$ cat src/rtl/rv_instr_encoder_if.sv
// Field-bundle input and encoded-word output bundle of the RV32I encoder.
// The slave modport is the encoder's view; master is the producer/consumer view.
interface rv_instr_encoder_if #(
    parameter int CNT_W = 16
) ();
    logic             in_valid;
    logic             in_ready;
    logic [6:0]       op;
    logic [2:0]       funct3;
    logic             funct7b5;
    logic [4:0]       rd;
    logic [4:0]       rs1;
    logic [4:0]       rs2;
    logic [31:0]      imm;
    logic             out_valid;
    logic             out_ready;
    logic [31:0]      instr;
    logic             err;
    logic [CNT_W-1:0] enc_count;

    modport slave (
        input  in_valid, op, funct3, funct7b5, rd, rs1, rs2, imm, out_ready,
        output in_ready, out_valid, instr, err, enc_count
    );

    modport master (
        output in_valid, op, funct3, funct7b5, rd, rs1, rs2, imm, out_ready,
        input  in_ready, out_valid, instr, err, enc_count
    );
endinterface

$ cat src/rtl/rv_instr_encoder.sv
// Sequential RV32I instruction encoder: packs decoded fields into machine
// words and queues them in a small output FIFO.
// Optional immediate range checking is enabled with macro RV_ENC_RANGE_CHECK_EN;
// without it, immediates are silently truncated to the format bits.
module rv_instr_encoder #(
    parameter int DEPTH = 4,
    parameter int CNT_W = 16
) (
    input  logic               clk,
    input  logic               reset,
    rv_instr_encoder_if.slave  bus
);
    localparam int PTR_W = $clog2(DEPTH);
    localparam int OCC_W = PTR_W + 1;

    localparam logic [6:0] OP_R     = 7'b0110011;
    localparam logic [6:0] OP_IMM   = 7'b0010011;
    localparam logic [6:0] OP_LOAD  = 7'b0000011;
    localparam logic [6:0] OP_JALR  = 7'b1100111;
    localparam logic [6:0] OP_STORE = 7'b0100011;
    localparam logic [6:0] OP_BR    = 7'b1100011;
    localparam logic [6:0] OP_LUI   = 7'b0110111;
    localparam logic [6:0] OP_AUIPC = 7'b0010111;
    localparam logic [6:0] OP_JAL   = 7'b1101111;

`ifdef RV_ENC_RANGE_CHECK_EN
    // True when the given upper slice is a pure sign extension.
    function automatic logic all_same(input logic [20:0] v, input logic [4:0] w);
        logic ones;
        logic zeros;
        ones  = 1'b1;
        zeros = 1'b1;
        for (int i = 0; i < 21; i++) begin
            if (i < int'(w)) begin
                ones  = ones & v[i];
                zeros = zeros & ~v[i];
            end else begin
                ones  = ones;
                zeros = zeros;
            end
        end
        return ones | zeros;
    endfunction

    // True when the immediate fits the format selected by op/funct3.
    function automatic logic imm_fits(input logic [6:0] op, input logic [2:0] f3,
                                      input logic [31:0] imm);
        logic ok;
        ok = 1'b1;
        case (op)
            OP_IMM: begin
                if (f3 == 3'b001 || f3 == 3'b101) begin
                    ok = (imm[11:5] == 7'd0);
                end else begin
                    ok = all_same(imm[31:11], 5'd21);
                end
            end
            OP_LOAD, OP_JALR, OP_STORE: ok = all_same(imm[31:11], 5'd21);
            OP_BR:                      ok = all_same({1'b0, imm[31:12]}, 5'd20) & ~imm[0];
            OP_JAL:                     ok = all_same({9'd0, imm[31:20]}, 5'd12) & ~imm[0];
            OP_LUI, OP_AUIPC:           ok = (imm[11:0] == 12'd0);
            default:                    ok = 1'b1;
        endcase
        return ok;
    endfunction
`endif

    logic [31:0]      word_s;
    logic             legal_s;
    logic             push_ok_s;
    logic             accept_s;
    logic             push_s;
    logic             pop_s;
    logic [OCC_W-1:0] occ_next_s;
    logic [OCC_W-1:0] occ_after_pop_s;
    logic [PTR_W-1:0] rd_ptr_next_s;
    logic [31:0]      head_next_s;

    logic [31:0]      mem_r [DEPTH];
    logic [PTR_W-1:0] wr_ptr_r;
    logic [PTR_W-1:0] rd_ptr_r;
    logic [OCC_W-1:0] occ_r;
    logic             in_ready_r;
    logic             out_valid_r;
    logic [31:0]      instr_r;
    logic             err_r;
    logic [CNT_W-1:0] enc_count_r;

    // Pack the incoming field bundle into a machine word and flag legal opcodes.
    always_comb begin
        word_s  = 32'd0;
        legal_s = 1'b1;
        case (bus.op)
            OP_R: word_s = {1'b0, bus.funct7b5, 5'b00000, bus.rs2, bus.rs1,
                            bus.funct3, bus.rd, bus.op};
            OP_IMM: begin
                if (bus.funct3 == 3'b001 || bus.funct3 == 3'b101) begin
                    word_s = {1'b0, bus.funct7b5, 5'b00000, bus.imm[4:0], bus.rs1,
                              bus.funct3, bus.rd, bus.op};
                end else begin
                    word_s = {bus.imm[11:0], bus.rs1, bus.funct3, bus.rd, bus.op};
                end
            end
            OP_LOAD:  word_s = {bus.imm[11:0], bus.rs1, bus.funct3, bus.rd, bus.op};
            OP_JALR:  word_s = {bus.imm[11:0], bus.rs1, 3'b000, bus.rd, bus.op};
            OP_STORE: word_s = {bus.imm[11:5], bus.rs2, bus.rs1, bus.funct3,
                                bus.imm[4:0], bus.op};
            OP_BR:    word_s = {bus.imm[12], bus.imm[10:5], bus.rs2, bus.rs1, bus.funct3,
                                bus.imm[4:1], bus.imm[11], bus.op};
            OP_LUI, OP_AUIPC: word_s = {bus.imm[31:12], bus.rd, bus.op};
            OP_JAL:   word_s = {bus.imm[20], bus.imm[10:1], bus.imm[11], bus.imm[19:12],
                                bus.rd, bus.op};
            default:  legal_s = 1'b0;
        endcase
    end

    // Decide whether an accepted bundle becomes a FIFO word or an error pulse.
    always_comb begin
`ifdef RV_ENC_RANGE_CHECK_EN
        push_ok_s = legal_s & imm_fits(bus.op, bus.funct3, bus.imm);
`else
        push_ok_s = legal_s;
`endif
        accept_s = bus.in_valid & in_ready_r;
        push_s   = accept_s & push_ok_s;
        pop_s    = out_valid_r & bus.out_ready;
    end

    // Next occupancy, read pointer and head word after this cycle's push/pop.
    always_comb begin
        occ_next_s = occ_r;
        case ({push_s, pop_s})
            2'b10:   occ_next_s = occ_r + OCC_W'(1);
            2'b01:   occ_next_s = occ_r - OCC_W'(1);
            default: occ_next_s = occ_r;
        endcase
        if (pop_s) begin
            occ_after_pop_s = occ_r - OCC_W'(1);
            rd_ptr_next_s   = rd_ptr_r + PTR_W'(1);
        end else begin
            occ_after_pop_s = occ_r;
            rd_ptr_next_s   = rd_ptr_r;
        end
        // A word pushed into an otherwise empty FIFO bypasses storage to the head.
        if (occ_next_s == OCC_W'(0)) begin
            head_next_s = 32'd0;
        end else if (occ_after_pop_s == OCC_W'(0)) begin
            head_next_s = word_s;
        end else begin
            head_next_s = mem_r[rd_ptr_next_s];
        end
    end

    // FIFO storage write on push.
    always_ff @(posedge clk or posedge reset) begin
        if (reset) begin
            for (int i = 0; i < DEPTH; i++) begin
                mem_r[i] <= 32'd0;
            end
        end else if (push_s) begin
            mem_r[wr_ptr_r] <= word_s;
        end
    end

    // Pointers, occupancy, registered handshake/status outputs and word counter.
    always_ff @(posedge clk or posedge reset) begin
        if (reset) begin
            wr_ptr_r    <= PTR_W'(0);
            rd_ptr_r    <= PTR_W'(0);
            occ_r       <= OCC_W'(0);
            in_ready_r  <= 1'b1;
            out_valid_r <= 1'b0;
            instr_r     <= 32'd0;
            err_r       <= 1'b0;
            enc_count_r <= CNT_W'(0);
        end else begin
            if (push_s) begin
                wr_ptr_r    <= wr_ptr_r + PTR_W'(1);
                enc_count_r <= enc_count_r + CNT_W'(1);
            end
            rd_ptr_r    <= rd_ptr_next_s;
            occ_r       <= occ_next_s;
            in_ready_r  <= (occ_next_s != OCC_W'(DEPTH));
            out_valid_r <= (occ_next_s != OCC_W'(0));
            instr_r     <= head_next_s;
            err_r       <= accept_s & ~push_ok_s;
        end
    end

    assign bus.in_ready  = in_ready_r;
    assign bus.out_valid = out_valid_r;
    assign bus.instr     = instr_r;
    assign bus.err       = err_r;
    assign bus.enc_count = enc_count_r;
endmodule

$ cat src/flat_wrapper.sv
// flat-port wrapper written by rule: the top's interface ports become plain ports
module rv_instr_encoder_flat 
#(
    parameter int DEPTH = 4,
    parameter int CNT_W = 16
)
  (clk, reset, bus_in_valid, bus_op, bus_funct3, bus_funct7b5, bus_rd, bus_rs1, bus_rs2, bus_imm, bus_out_ready, bus_in_ready, bus_out_valid, bus_instr, bus_err, bus_enc_count);
  rv_instr_encoder_if #(.CNT_W(CNT_W)) bus_i ();
  input  logic clk;
  input  logic reset;
  input wire logic [$bits(bus_i.in_valid)-1:0] bus_in_valid;
  input wire logic [$bits(bus_i.op)-1:0] bus_op;
  input wire logic [$bits(bus_i.funct3)-1:0] bus_funct3;
  input wire logic [$bits(bus_i.funct7b5)-1:0] bus_funct7b5;
  input wire logic [$bits(bus_i.rd)-1:0] bus_rd;
  input wire logic [$bits(bus_i.rs1)-1:0] bus_rs1;
  input wire logic [$bits(bus_i.rs2)-1:0] bus_rs2;
  input wire logic [$bits(bus_i.imm)-1:0] bus_imm;
  input wire logic [$bits(bus_i.out_ready)-1:0] bus_out_ready;
  output wire logic [$bits(bus_i.in_ready)-1:0] bus_in_ready;
  output wire logic [$bits(bus_i.out_valid)-1:0] bus_out_valid;
  output wire logic [$bits(bus_i.instr)-1:0] bus_instr;
  output wire logic [$bits(bus_i.err)-1:0] bus_err;
  output wire logic [$bits(bus_i.enc_count)-1:0] bus_enc_count;
  assign bus_i.in_valid = bus_in_valid;
  assign bus_i.op = bus_op;
  assign bus_i.funct3 = bus_funct3;
  assign bus_i.funct7b5 = bus_funct7b5;
  assign bus_i.rd = bus_rd;
  assign bus_i.rs1 = bus_rs1;
  assign bus_i.rs2 = bus_rs2;
  assign bus_i.imm = bus_imm;
  assign bus_i.out_ready = bus_out_ready;
  assign bus_in_ready = bus_i.in_ready;
  assign bus_out_valid = bus_i.out_valid;
  assign bus_instr = bus_i.instr;
  assign bus_err = bus_i.err;
  assign bus_enc_count = bus_i.enc_count;
  rv_instr_encoder #(.DEPTH(DEPTH), .CNT_W(CNT_W)) u_core (.clk(clk), .reset(reset), .bus(bus_i));
endmodule
$ cat config.mk
export PLATFORM = ihp-sg13g2
export DESIGN_NAME = rv_instr_encoder_flat
export DESIGN_NICKNAME = d
export VERILOG_FILES = /design/src/rtl/rv_instr_encoder_if.sv /design/src/rtl/rv_instr_encoder.sv /design/src/flat_wrapper.sv
export SDC_FILE = /design/constraint.sdc
export NUM_CORES = 1
export LEC_CHECK = 0
export ABC_AREA = 1
export ABC_CLOCK_PERIOD_IN_PS = 4019
export BUFFER_PORTS_ARGS = -buffer_cell sg13g2_buf_2
export CAP_MARGIN = 20
export CELL_PAD_IN_SITES_DETAIL_PLACEMENT = 0
export CELL_PAD_IN_SITES_GLOBAL_PLACEMENT = 1
export CORE_MARGIN = 22
export CORE_UTILIZATION = 40
export CTS_CLUSTER_DIAMETER = 60
export CTS_CLUSTER_SIZE = 6
export DETAILED_ROUTE_END_ITERATION = 10
export PLACE_DENSITY = 0.77
export RECOVER_POWER = 25
export SLEW_MARGIN = 40
export SYNTH_ARGS = -nofsm -noshare
export SYNTH_HDL_FRONTEND = slang
export SYNTH_SLANG_ARGS = --single-unit
export TNS_END_PERCENT = 5
$ cat constraint.sdc
create_clock -name clk -period 4.02 [get_ports clk]
set_clock_uncertainty 0.05 [all_clocks]
set_input_delay 0.402 -clock clk [delete_from_list [all_inputs] [get_ports clk]]
set_output_delay 0.402 -clock clk [all_outputs]
set_load 0.1 [all_outputs]
# Word-level counts from Yosys, hierarchy flattened
# Cells that the tools add are included.
[word_totals] mem_count=0 mem_bits_rw=0 output_inout_bits=51 regBits=186 romBits=0 input_bits=62 elab_cells=62 latch_bits=0
[op_classes] addsub=5 n_mul=0 n_bitwise=7 shifts=0 n_mux=14 n_reduce_logical=7 div=0 eq_ne=14 magnitude_cmp=3
[ops] cell="case mux 32 bit (8 select lines)" count=1
[ops] cell="2-to-1 mux 32 bit" count=6
[ops] cell="bitwise mux 128 bit" count=1
[ops] cell="binary-select mux 32 bit (select 2 bit)" count=1
[ops] cell="demux 32 bit (select 2 bit)" count=1
[ops] cell="== test 7 x 6 -> 1 bit (second input constant)" count=3
[ops] cell="== test 7 bit (second input constant)" count=3
[ops] cell="adder 16 x 1 -> 16 bit (second input constant)" count=1
[ops] cell="== test 7 x 5 -> 1 bit (second input constant)" count=2
[ops] cell="OR reduction 9 bit" count=1
[ops] cell="== test 7 x 2 -> 1 bit (second input constant)" count=1
[ops] cell="greater-or-equal comparator 3 bit (second input constant)" count=2
[ops] cell="zero test 3 bit" count=2
[ops] cell="NOT 2 -> 3 bit" count=2
[ops] cell="case mux 3 bit (2 select lines)" count=1
[ops] cell="adder 2 x 1 -> 2 bit (second input constant)" count=2
[ops] cell="AND 1 bit" count=4
[ops] cell="adder 3 x 1 -> 3 bit (second input constant)" count=1
[ops] cell="== test 3 x 1 -> 1 bit (second input constant)" count=1
[ops] cell="== test 3 bit (second input constant)" count=1
[ops] cell="less-than comparator 3 x 1 -> 1 bit (second input constant)" count=1
[ops] cell="2-to-1 mux 3 bit" count=1
[ops] cell="inequality test 3 bit (second input constant)" count=1
[ops] cell="nonzero test 3 bit" count=1
[ops] cell="other kinds (9)" count=9

# Longest topological paths before layout
# Gate-level depths: netlist of the first run.
[depth] depth_word=8 ltp_mapped=18 depth_no_buf=16

# Worst setup path after synthesis of the first run
# No wires, ideal clock.
[synth_timing] path_kind="register to register" from="register u_core.out_valid_r, in the netlist u_core.bus.out_valid" to="register u_core.instr_r[26], in the netlist u_core.bus.instr[26]" setup_ns=0.121 required_time_ns=3.849 path_slack_ns=2.138 stages_incl_launch_ff=12 path_buffers=3 arrival_time_ns=1.711 period_less_slack_ns=1.882 path_cell_list="dfrbpq_1 -> nand2_1 -> inv_1 -> nand2_1 -> nand2_1 -> buf_1 -> buf_1 -> buf_1 -> nand2_1 -> a221oi_1 -> a21oi_1 -> nor2_1"
[synth_via] elab_chain_cells=8 elab_cells_between_ends=14 classes_between="eq/ne: 2; mux: 8; bitwise: 2; reduce/logical: 2"
[synth_lines] element="start: declaration" line_no="rv_instr_encoder.sv:84" source="logic out_valid_r;"
[synth_lines] element="start signal: assignment" line_no="rv_instr_encoder.sv:184" source="out_valid_r <= (occ_next_s != OCC_W'(0));"
[synth_lines] element="AND 1 bit (*)" line_no="rv_instr_encoder.sv:126" source="pop_s = out_valid_r & bus.out_ready;"
[synth_lines] element="2-to-1 mux 2 bit" line_no="rv_instr_encoder.sv:137" source="if (pop_s) begin"
[synth_lines] element="NOT 2 -> 3 bit (not written as such)" line_no="rv_instr_encoder.sv:150" source="head_next_s = mem_r[rd_ptr_next_s];"
[synth_lines] element="binary-select mux 32 bit (select 2 bit)" line_no="rv_instr_encoder.sv:150"
[synth_lines] element="2-to-1 mux 32 bit (not written as such) (2 in a row)" line_no="rv_instr_encoder.sv:150"
[synth_lines] element="2-to-1 mux 32 bit" line_no="rv_instr_encoder.sv:147" source="end else if (occ_after_pop_s == OCC_W'(0)) begin"
[synth_lines] element="2-to-1 mux 32 bit (*)" line_no="rv_instr_encoder.sv:145" source="if (occ_next_s == OCC_W'(0)) begin"
[synth_lines] element="named net u_core.head_next_s[26]" line_no="rv_instr_encoder.sv:77" source="logic [31:0] head_next_s;"
[synth_lines] element="end signal: assignment" line_no="rv_instr_encoder.sv:185" source="instr_r <= head_next_s;"
[synth_lines] element="end: declaration" line_no="rv_instr_encoder.sv:85" source="logic [31:0] instr_r;"
# Mark *: on every way through the listed nets, which the timed path passes. The rest lies on a longest branch. The select of a mux whose other input is x is not followed.
# A chain may end at the register's enable or synchronous reset.

# Worst setup path after layout of the first run
[layout_timing] from="input bus_op[0]" to="register u_core.mem_r[46] (netlist bit)"
[layout_via] elab_chain_cells=4 elab_cells_between_ends=15 classes_between="eq/ne: 9; mux: 3; bitwise: 1; reduce/logical: 2"
[layout_lines] element="start: declaration" line_no="flat_wrapper.sv:12" source="input wire logic [$bits(bus_i.op)-1:0] bus_op;"
[layout_lines] element="== test 7 x 6 -> 1 bit, or another cell as far along" line_no="rv_instr_encoder.sv:93" source="case (bus.op)"
[layout_lines] element="OR reduction 2 bit or OR reduction 9 bit (tied branches)"
[layout_lines] element="case mux 32 bit (8 select lines) or 2-to-1 mux 1 bit (tied branches)" line_no="rv_instr_encoder.sv:93"
[layout_lines] element="bitwise mux 128 bit or AND 1 bit (tied branches)" line_no="rv_instr_encoder.sv:161, rv_instr_encoder.sv:125"
[layout_lines] element="end signal: indexed assignment" line_no="rv_instr_encoder.sv:161" source="mem_r[wr_ptr_r] <= word_s;"
[layout_lines] element="end: declaration" line_no="rv_instr_encoder.sv:79" source="logic [31:0] mem_r [DEPTH];"
# Several ways; a longest one is shown, not always the timed one.

==> impl_metrics.yaml, run 1 <==
worst_setup_path:
  worstPathArrival_ns: 2.62
  cp_max_fo: 8
  cp.required_ns: 4.21
  critPathSlowestCell: "nor3_1"
  endpoint_kind: "flop"
  crit_chain: "buf_2 > nand2_2 > nor3_1 > nand2_1 > nand3_1 > nand2_2 > buf_1 > nor3_1 > buf_1 > buf_1 > nor2_1 > a21oi_1"
  cp-start-kind: "input pin"
  crit_top_cell: "buf_1"
  path_class: "input pin to flop"
  slowest_delay_ns: 0.51
outcome:
  status: "finished with violations"
  violations: "max-fanout violations"
die:
  die_area_mm2: 0.0589
  row_count: 52
  start_util: 0.405
  fp.dieW_um: 243
  num_io_pins: 113
  core_mm2: 0.0390
  die_y_um: 243
  nWellTaps: 0
synthesis:
  ys_seq_elements: 181
  synthDistinctLibCells: 31
  synth_area_mm2: 0.0158
  synth_cells: 953
  synth_nets: 1015
  synth_commonest_cells: "dfrbpq_1, nand2_1, a21oi_1"
  avgSynthCellArea_um2: 16.6
  yosysTopAreaCellShare: 0.562
  synthTopCellsByArea: "dfrbpq_1, a21oi_1, nand2_1"
  synthFlopType: "dfrbpq_1"
  yosys.area.top_type: "dfrbpq_1"
  yosysMostFrequentCell: "dfrbpq_1"
  yosysSeqAreaShare: 0.562
  ys_warn_count: 1
drt:
  wl_um: 32800
  drcViolationCount: 0
  firstDrtPassIters: 4
  wl_per_cell_um: 28.1
  vias: 6979
  drt-initial-drc-count: 319
  via_per_inst: 5.98
  ant_nets: 0
grt:
  antenna_found_initial: 0
  overflow: 0
  grtUsageTotal: 0.0751
  grt_pass1_wl_um: 50800
  grt_start_max_net_pins: 17
  grt_pass1_vias: 7415
clock_tree:
  cts_setup_buffers: 0
  cts_root_buffer: "buf_8"
  cts.sinks: 181
  cts_buffers: 49
  htree_levels: 5
  cts.path.max_buffers: 3
  ctsResizeCount: 0
  cts_tree: "built"
  cts_hold_buf: 0
  insertion_delay_ns: 0.37
  clkTransAtPathRegs_ns: 0.03
place:
  dpl.cell_count: 1108
  hpwl_um: 25200
  port_buffers: 112
  gp_congestion: 0.520
sta:
  period_share: 0.605
  relSlewSlack: 0.750
  setup-tns-final_ns: 0
  fmax_ghz: 0.411
  rsz0062_at_grt: "no"
  period_needed_ns: 2.43
  finalHoldViolCount: 0
  slew_viol_final: 0
  drv_fanout: 1
  setup_viol: 0
  worst_slew_pin_slew_ns: 0.626
run:
  drv_cap: 0
worst_hold_path:
  hp-class: "flop to flop"
layout:
  drive_gt1_frac: 0.166
  area_growth_pct: 17.6
  final_cells: 1168
  nets: 1221
  diodes: 0
power_and_ir_drop:
  p_per_area_mw_per_mm2: 401
  p_leak_nw: 1380
  ir_drop_uv: 10400
-- path summary, 6_finish.rpt --
| check | from | endpoint | slack, ns | depth (start not counted) |
|---|---|---|---|---|
| setup / recovery | bus_op[0] | u_core.mem_r[46]$_DFFE_PP0P_ | 1.59 | 12 |
| hold / removal | u_core.mem_r[65]$_DFFE_PP0P_ | u_core.mem_r[65]$_DFFE_PP0P_ | 0.23 | 1 |
| setup reg to reg | u_core.bus.out_valid$_DFF_PP0_ | u_core.bus.instr[28]$_DFF_PP0_ | 1.80 | 11 |
| hold reg to reg | u_core.mem_r[65]$_DFFE_PP0P_ | u_core.mem_r[65]$_DFFE_PP0P_ | 0.23 | 1 |
| max in group asynchronous | reset | u_core.mem_r[84]$_DFFE_PP0P_ | 2.60 | 6 |
| min in group asynchronous | reset | u_core.mem_r[124]$_DFFE_PP0P_ | 0.49 | 3 |
-- registers in the layout, indices dropped and copies added (netlist names) --
register and cells:
u_core.occ_r 3, u_core.bus.in_ready 1, u_core.bus.instr 31, u_core.mem_r 124, u_core.rd_ptr_r 2, u_core.bus.enc_count 16
u_core.bus.out_valid 1, u_core.wr_ptr_r 2, u_core.bus.err 1
-- final cells by class --
| type | instances | area, um2 |
|---|---|---|
| sequential | 181 | 8870 |
| inverter | 63 | 347 |
| timing repair buffer | 216 | 1770 |
| fill | 2304 | 20400 |
| clock inverter | 11 | 59.9 |
| multi-input combinational | 648 | 6020 |
| clock buffer | 49 | 1500 |
-- cells by family after synthesis --
logic type | count (synthesis) | share of synthesized area
muxes | 38 | 0.0437
xor gates and xnor gates | 18 | 0.0166
DFF | 181 | 0.562
buffers and inverters | 124 | 0.0571
AOI/OAI and AO/OA | 211 | 0.125
and+or+nand+nor | 381 | 0.196
-- metrics by stage --
step / hold slack [ns] / utilization / power [mW] / cell area, um2 / worst slack [ns]
floorplan: 0.213 / - / 5.17 / 15800 / 0.287
global placement: 0.224 / 0.436 / 5.70 / 17000 / 1.36
detailed placement: 0.226 / 0.436 / 5.71 / 17000 / 1.23
CTS: 0.235 / 0.476 / 7.49 / 18600 / 1.61
global route: 0.253 / 0.476 / 7.82 / 18600 / 1.36
finish: 0.231 / 0.476 / 7.44 / 18600 / 1.59
-- per-layer routing --
| layer | vias up | global-route usage | routed length, um |
|---|---|---|---|
| Metal5 | - | 0 | 0 |
| Metal3 | 74 | 0.123 | 15000 |
| Metal4 | 0 | 0 | 423 |
| Metal2 | 3200 | 0.183 | 17400 |
| Metal1 | 3705 | - | - |
-- critical path, delay by kind of cell --
kind	cells	cell delay [ns]
AND/OR/NAND/NOR	7	1.46
buffers and inverters	4	0.69
AO/OA/AOI/OAI	1	0.07
-- placed cells by master, fill, tap and decap left out, types with 15 or more instances in the layout --
| cell | synthesis | final |
|---|---|---|
| nand2_1 | 160 | 160 |
| dfrbpq_1 | 181 | 181 |
| inv_1 | 61 | 72 |
| buf_16 | 0 | 16 |
| a22oi_1 | 16 | 16 |
| buf_8 | 4 | 33 |
| a21oi_1 | 146 | 146 |
| buf_2 | 18 | 112 |
| nor2_1 | 103 | 103 |
| xnor2_1 | 15 | 15 |
| mux2_1 | 38 | 38 |
| buf_1 | 37 | 104 |
| o21ai_1 | 42 | 42 |
| nand3_1 | 38 | 38 |
-- report_power, final --
group	switching (mW)	total [mW]	internal, mW
Combinational	1.50	2.23	0.728
Sequential	0.169	3.44	3.27
Clock	0.582	1.77	1.19
Total	2.25	7.44	5.19
(Power assumes the default switching activity.)
==> run 2, diff against run 1 <==
--- a/config.mk
+++ b/config.mk
@@ -5,8 +5,8 @@
 export SDC_FILE = /design/constraint.sdc
 export NUM_CORES = 1
 export LEC_CHECK = 0
-export ABC_AREA = 1
-export ABC_CLOCK_PERIOD_IN_PS = 4019
+export ABC_AREA = 0
+export ABC_CLOCK_PERIOD_IN_PS = 2100
 export BUFFER_PORTS_ARGS = -buffer_cell sg13g2_buf_2
 export CAP_MARGIN = 20
 export CELL_PAD_IN_SITES_DETAIL_PLACEMENT = 0
@@ -16,7 +16,7 @@
 export CTS_CLUSTER_DIAMETER = 60
 export CTS_CLUSTER_SIZE = 6
 export DETAILED_ROUTE_END_ITERATION = 10
-export PLACE_DENSITY = 0.77
+export PLACE_DENSITY = 0.78
 export RECOVER_POWER = 25
 export SLEW_MARGIN = 40
 export SYNTH_ARGS = -nofsm -noshare
==> constraint.sdc (replaced) <==
create_clock -name clk -period 2.1 [get_ports clk]
set_clock_uncertainty 0.05 [all_clocks]
set_input_delay 0.21 -clock clk [delete_from_list [all_inputs] [get_ports clk]]
set_output_delay 0.21 -clock clk [all_outputs]
set_load 0.1 [all_outputs]
==> run 2 against run 1 <==
- the flow still finishes with violations (max-fanout violations)
- register-to-register slack worse by 1.5 ns
- sequential power is 68% higher
- global-route usage is 0.094 points lower
- setup slack got worse by 1.3 ns
- power is 69% higher
- worst hold slack worse by 0.21 ns
- clock power increased by 92%
- critical endpoint is now u_core.bus.instr[25]$_DFF_PP0_
- largest power group unchanged
==> impl_metrics.yaml, run 2 <==
synthesis:
  muxShareOfSynthArea: 0.0778
  yosysTopAreaCellShare: 0.559
  yosys.area.top_type: "dfrbpq_1"
  synth_area_mm2: 0.0159
  synth_compound_area_frac: 0.123
  synthTopCellsByArea: "dfrbpq_1, o21ai_1, mux4_1"
  yosysMostFrequentCell: "dfrbpq_1"
  synth_simple_gate_area_frac: 0.154
  synth_commonest_cells: "dfrbpq_1, nand2_1, o21ai_1"
  synth_nets: 880
  synth-xor-area-share: 0.0219
  avgSynthCellArea_um2: 19.4
  yosysSeqAreaShare: 0.559
  synth_comb_area_leader: "simple AND/OR/NAND/NOR gates"
  synthFlopType: "dfrbpq_1"
  ys_seq_elements: 181
  synth_cells: 818
  synthDistinctLibCells: 37
  ys_warn_count: 1
sta:
  rsz0062_at_grt: "no"
  setup-tns-final_ns: 0
  period_needed_ns: 1.78
  drv_fanout: 1
  slew_viol_final: 0
  whs_ns: 0.0260
  relSlewSlack: 0.799
  finalHoldViolCount: 0
  period_share: 0.847
  worst_slew_pin_slew_ns: 0.504
  setup_ws_ns: 0.321
  fmax_ghz: 0.562
  setup_viol: 0
place:
  hpwl_um: 25500
  place_ws_ns: 0.180
  gp_congestion: 0.517
  port_buffers: 112
  dpl_cell_area_mm2: 0.0169
  dpl.cell_count: 976
power_and_ir_drop:
  totalPowerFinal_mw: 12.5
  p_per_area_mw_per_mm2: 678
  ir_drop_uv: 18600
  p_leak_nw: 1400
drt:
  firstDrtPassIters: 7
  drcViolationCount: 0
  ant_nets: 0
  drt-initial-drc-count: 319
  wl_per_cell_um: 31.7
  route.metal3.wl_um: 15400
  metal2_length_um: 17000
  via_per_inst: 6.41
  wl_um: 32800
  vias: 6640
  routed-wl-metal4_um: 400
die:
  fp.dieW_um: 243
  start_util: 0.406
  die_y_um: 243
  core_mm2: 0.0391
  num_io_pins: 113
  die_area_mm2: 0.0592
  row_count: 52
  nWellTaps: 0
worst_setup_path:
  cp_max_fo: 7
  timing.rr.start: "u_core.bus.out_valid$_DFF_PP0_"
  crit_buf_inv: 2
  cp-start-kind: "flop"
  path_delay_family: "buffers and inverters"
  crit_chain: "and2_1 > xnor2_1 > buf_1 > buf_1 > mux4_1 > nand2_1 > o21ai_1 > and2_1"
  ff2ff_setup_slack_ns: 0.32
  endpoint_kind: "flop"
  slowest_delay_ns: 0.30
  path_class: "flop to flop"
  cp.required_ns: 2.31
  rr_worst_depth: 8
  worstPathArrival_ns: 1.99
  r2r-end: "u_core.bus.instr[25]$_DFF_PP0_"
  critPathSlowestCell: "buf_1"
  critical_path_depth: 8
worst_hold_path:
  hold_start: "bus_in_valid"
  min_delay_path_depth: 3
  whs_endpoint: "u_core.bus.err$_DFF_PP0_"
  hp-class: "input pin to flop"
clock_tree:
  htree_levels: 5
  cts_setup_buffers: 0
  ctsResizeCount: 0
  insertion_delay_ns: 0.37
  cts_hold_buf: 0
  clkTransAtPathRegs_ns: 0.03
  cts.path.max_buffers: 3
  cts_buffers: 49
  cts.sinks: 181
  cts_root_buffer: "buf_8"
  cts_tree: "built"
layout:
  n_fill_cell: 2238
  largest_register: "u_core.mem_r"
  final_cell_mix: "dfrbpq_1, o21ai_1, nand2_1"
  post-route-util: 0.474
  drive_gt1_frac: 0.203
  area_growth_pct: 16.6
  final_common_cell: "dfrbpq_1"
  largest_reg_flops: 124
  final_area_mm2: 0.0185
  nets: 1089
  final_cells: 1036
  diodes: 0
grt:
  grt_pass1_vias: 6895
  overflow: 0
  antenna_found_initial: 0
  grtUsageTotal: 0.0741
  grt_start_max_net_pins: 17
  grt_pass1_wl_um: 49900
run:
  drv_cap: 0
outcome:
  violations: "max-fanout violations"
  status: "finished with violations"
[run 2: area by class of cell]
type / count / area (um2) / area share
timing repair buffer: 244 / 2020 / 0.109
clock buffer: 49 / 1500 / 0.0813
clock inverter: 11 / 59.9 / 0.00323
sequential: 181 / 8870 / 0.479
multi-input combinational: 539 / 5990 / 0.323
inverter: 12 / 67.1 / 0.00363
[run 2: worst reg2reg max path, delay by kind of cell, from the launching register on]
kind                   cells  stage delay, ns
AO/OA/AOI/OAI              1            0.05
XOR/XNOR                   1            0.19
buffers and inverters      2            0.52
flip-flops                 1            0.21
multiplexers               1            0.30
AND/OR/NAND/NOR            3            0.35
[run 2: worst max path at each step]
stage | start | endpoint
after floorplan | reset | u_core.bus.enc_count[0]$_DFFE_PP0P_
after global placement | bus_op[3] | u_core.bus.instr[21]$_DFF_PP0_
after detailed placement | bus_op[4] | u_core.mem_r[71]$_DFFE_PP0P_
after CTS | u_core.bus.out_valid$_DFF_PP0_ | u_core.bus.instr[25]$_DFF_PP0_
after global routing | u_core.bus.out_valid$_DFF_PP0_ | u_core.bus.instr[25]$_DFF_PP0_
final | u_core.bus.out_valid$_DFF_PP0_ | u_core.bus.instr[25]$_DFF_PP0_
[run 2: power breakdown]
| group | internal [mW] | switching (mW) | total, mW |
|---|---|---|---|
| Combinational | 1.56 | 1.80 | 3.36 |
| Clock | 2.28 | 1.12 | 3.39 |
| Sequential | 5.57 | 0.222 | 5.79 |
| Total | 9.41 | 3.14 | 12.5 |
[run 2: logic make-up after synthesis]
kind of cell,Yosys count
xor+xnor,24
buf+inv,98
simple gates,284
mux,34
flops,181
compound gates,197
[run 2: per-layer routing]
layer	global-route usage	part of all wire	up-vias
Metal1	-	-	3416
Metal2	0.178	0.52	3148
Metal3	0.124	0.47	76
Metal4	0	0.012	0
Metal5	0	0	-
==> run 3, diff against run 2 <==
--- a/config.mk
+++ b/config.mk
@@ -6,7 +6,7 @@
 export NUM_CORES = 1
 export LEC_CHECK = 0
 export ABC_AREA = 0
-export ABC_CLOCK_PERIOD_IN_PS = 2100
+export ABC_CLOCK_PERIOD_IN_PS = 1800
 export BUFFER_PORTS_ARGS = -buffer_cell sg13g2_buf_2
 export CAP_MARGIN = 20
 export CELL_PAD_IN_SITES_DETAIL_PLACEMENT = 0
@@ -16,7 +16,7 @@
 export CTS_CLUSTER_DIAMETER = 60
 export CTS_CLUSTER_SIZE = 6
 export DETAILED_ROUTE_END_ITERATION = 10
-export PLACE_DENSITY = 0.78
+export PLACE_DENSITY = 0.75
 export RECOVER_POWER = 25
 export SLEW_MARGIN = 40
 export SYNTH_ARGS = -nofsm -noshare
==> constraint.sdc (replaced) <==
create_clock -name clk -period 1.8 [get_ports clk]
set_clock_uncertainty 0.05 [all_clocks]
set_input_delay 0.18 -clock clk [delete_from_list [all_inputs] [get_ports clk]]
set_output_delay 0.18 -clock clk [all_outputs]
set_load 0.1 [all_outputs]
==> run 3 against run 2 <==
- non-clock buffer count rose by 27
- utilization rose by 0.95 points
- sequential share of layout area fell by 0.94 points
- setup slack got worse by 0.098 ns
- count of clock-buffer cells in the layout did not move
- the run still ends with max-fanout violations unresolved
- cell area rose by 2.0%
- critical path depth did not move
- clock power rose by 15%
- global-route usage barely moved
==> impl_metrics.yaml, run 3 (synthesis gave the netlist of run 2 again) <==
outcome:
  status: "finished with violations"
  violations: "max-fanout violations"
die:
  num_io_pins: 113
  die_area_mm2: 0.0592
  row_count: 52
  start_util: 0.406
  fp.dieW_um: 243
  nWellTaps: 0
  core_mm2: 0.0391
  die_y_um: 243
grt:
  grtUsageTotal: 0.0738
  overflow: 0
  use_metal3: 0.124
  busiest_layer: "Metal2"
  grtUsagemetal4: 0
  grt_pass1_vias: 7120
  grt_use_metal2: 0.176
  antenna_found_initial: 0
  grt_start_max_net_pins: 17
  grt_pass1_wl_um: 49800
power_and_ir_drop:
  p_per_area_mw_per_mm2: 777
  pwr-share-clk: 0.267
  p_sw_mw: 3.63
  intPower_mw: 11.0
  ir_drop_uv: 9060
  p_leak_nw: 1380
  pwr-share-seq: 0.460
  p_comb_frac: 0.273
  switching_share: 0.247
worst_setup_path:
  endpoint_kind: "flop"
  ff2ff_setup_slack_ns: 0.22
  cp.required_ns: 2.01
  crit_start: "u_core.bus.out_valid$_DFF_PP0_"
  cp_max_fo: 8
  worstSetupEndpoint: "u_core.bus.instr[26]$_DFF_PP0_"
  r2r-end: "u_core.bus.instr[26]$_DFF_PP0_"
  path_class: "flop to flop"
  timing.rr.start: "u_core.bus.out_valid$_DFF_PP0_"
  cp-start-kind: "flop"
  worstPathArrival_ns: 1.79
  rr_worst_depth: 8
layout:
  largest_reg_flops: 124
  diodes: 0
  nets: 1116
  post-route-util: 0.483
  final_cell_mix: "dfrbpq_1, o21ai_1, nand2_1"
  area_growth_pct: 18.9
  n_fill_cell: 2222
  final_common_cell: "dfrbpq_1"
  drive_gt1_frac: 0.217
  largest_register: "u_core.mem_r"
sta:
  rsz0062_at_grt: "no"
  finalHoldViolCount: 0
  whs_ns: 0.0842
  period_share: 0.876
  worst_slew_pin_slew_ns: 0.372
  fmax_ghz: 0.634
  relSlewSlack: 0.852
  setup_viol: 0
  drv_fanout: 1
  slew_viol_final: 0
  period_needed_ns: 1.58
drt:
  drt-initial-drc-count: 236
  via_per_inst: 6.36
  vias: 6759
  wl_um: 32900
  firstDrtPassIters: 4
  drcViolationCount: 0
  wl_per_cell_um: 31.0
  ant_nets: 0
clock_tree:
  clkTransAtPathRegs_ns: 0.03
  cts_tree: "built"
  cts_setup_buffers: 0
  insertion_delay_ns: 0.37
  cts_hold_buf: 1
  cts_buffers: 49
  ctsResizeCount: 0
  cts.sinks: 181
  cts.path.max_buffers: 3
  cts_root_buffer: "buf_8"
  htree_levels: 5
place:
  port_buffers: 112
  hpwl_um: 25900
  gp_congestion: 0.532
worst_hold_path:
  hold_start: "bus_imm[16]"
  hp-class: "input pin to flop"
run:
  drv_cap: 0
[run 3: critical path, cell delays in order (launching register included)]
cell and delay, ns:
dfrbpq_1 0.20, and2_1 0.21, xnor2_1 0.16, buf_8 0.13, buf_2 0.23, mux4_1 0.29, nand2_1 0.05, o21ai_1 0.06
and2_1 0.09
[run 3: area by class of cell]
| type | count | area (um2) | share of cell area |
|---|---|---|---|
| Sequential cell | 181 | 8870 | 0.470 |
| Multi-Input combinational cell | 539 | 5990 | 0.317 |
| Timing Repair Buffer | 271 | 2390 | 0.127 |
| Clock buffer | 49 | 1500 | 0.0797 |
| Inverter | 12 | 67.1 | 0.00356 |
| Clock inverter | 11 | 59.9 | 0.00317 |
[run 3: power groups by stage]
| stage | Combinational, mW | Clock (mW) | Sequential [mW] |
|---|---|---|---|
| after floorplan | 2.50 | 0 | 7.47 |
| after global placement | 3.98 | 0 | 6.80 |
| after detailed placement | 4.01 | 0 | 6.80 |
| after CTS | 4.03 | 3.96 | 6.76 |
| after global routing | 4.23 | 4.14 | 6.81 |
| final | 4.00 | 3.91 | 6.75 |
[run 3: per-layer routing]
metal | vias up | routed length [um]
Metal5 | - | 0
Metal4 | 0 | 660
Metal3 | 100 | 15400
Metal2 | 3188 | 16900
Metal1 | 3471 | -
[run 3: through the flow]
stage | instance area, um2 | power, mW | setup WS (ns) | TNS, ns | std cells
after detailed placement | 17300 | 10.8 | 0.0362 | 0 | 1002
after CTS | 18900 | 14.7 | 0.195 | 0 | 1063
final | 18900 | 14.7 | 0.223 | 0 | 1063
after global routing | 18900 | 15.2 | 0.0955 | 0 | 1063
after global placement | 17300 | 10.8 | 0.0318 | 0 | 1002
after floorplan | 15900 | 9.97 | -0.0646 | -1.51 | 818
[run 3: worst min path at each step]
stage | depth (start not counted) | slack, ns | endpoint
floorplan | 2 | 0.21 | u_core.mem_r[10]$_DFFE_PP0P_
global placement | 1 | 0.22 | u_core.bus.enc_count[15]$_DFFE_PP0P_
detailed placement | 1 | 0.22 | u_core.bus.enc_count[15]$_DFFE_PP0P_
CTS | 4 | 0.06 | u_core.bus.instr[16]$_DFF_PP0_
global route | 4 | 0.06 | u_core.bus.instr[16]$_DFF_PP0_
finish | 4 | 0.08 | u_core.bus.instr[16]$_DFF_PP0_
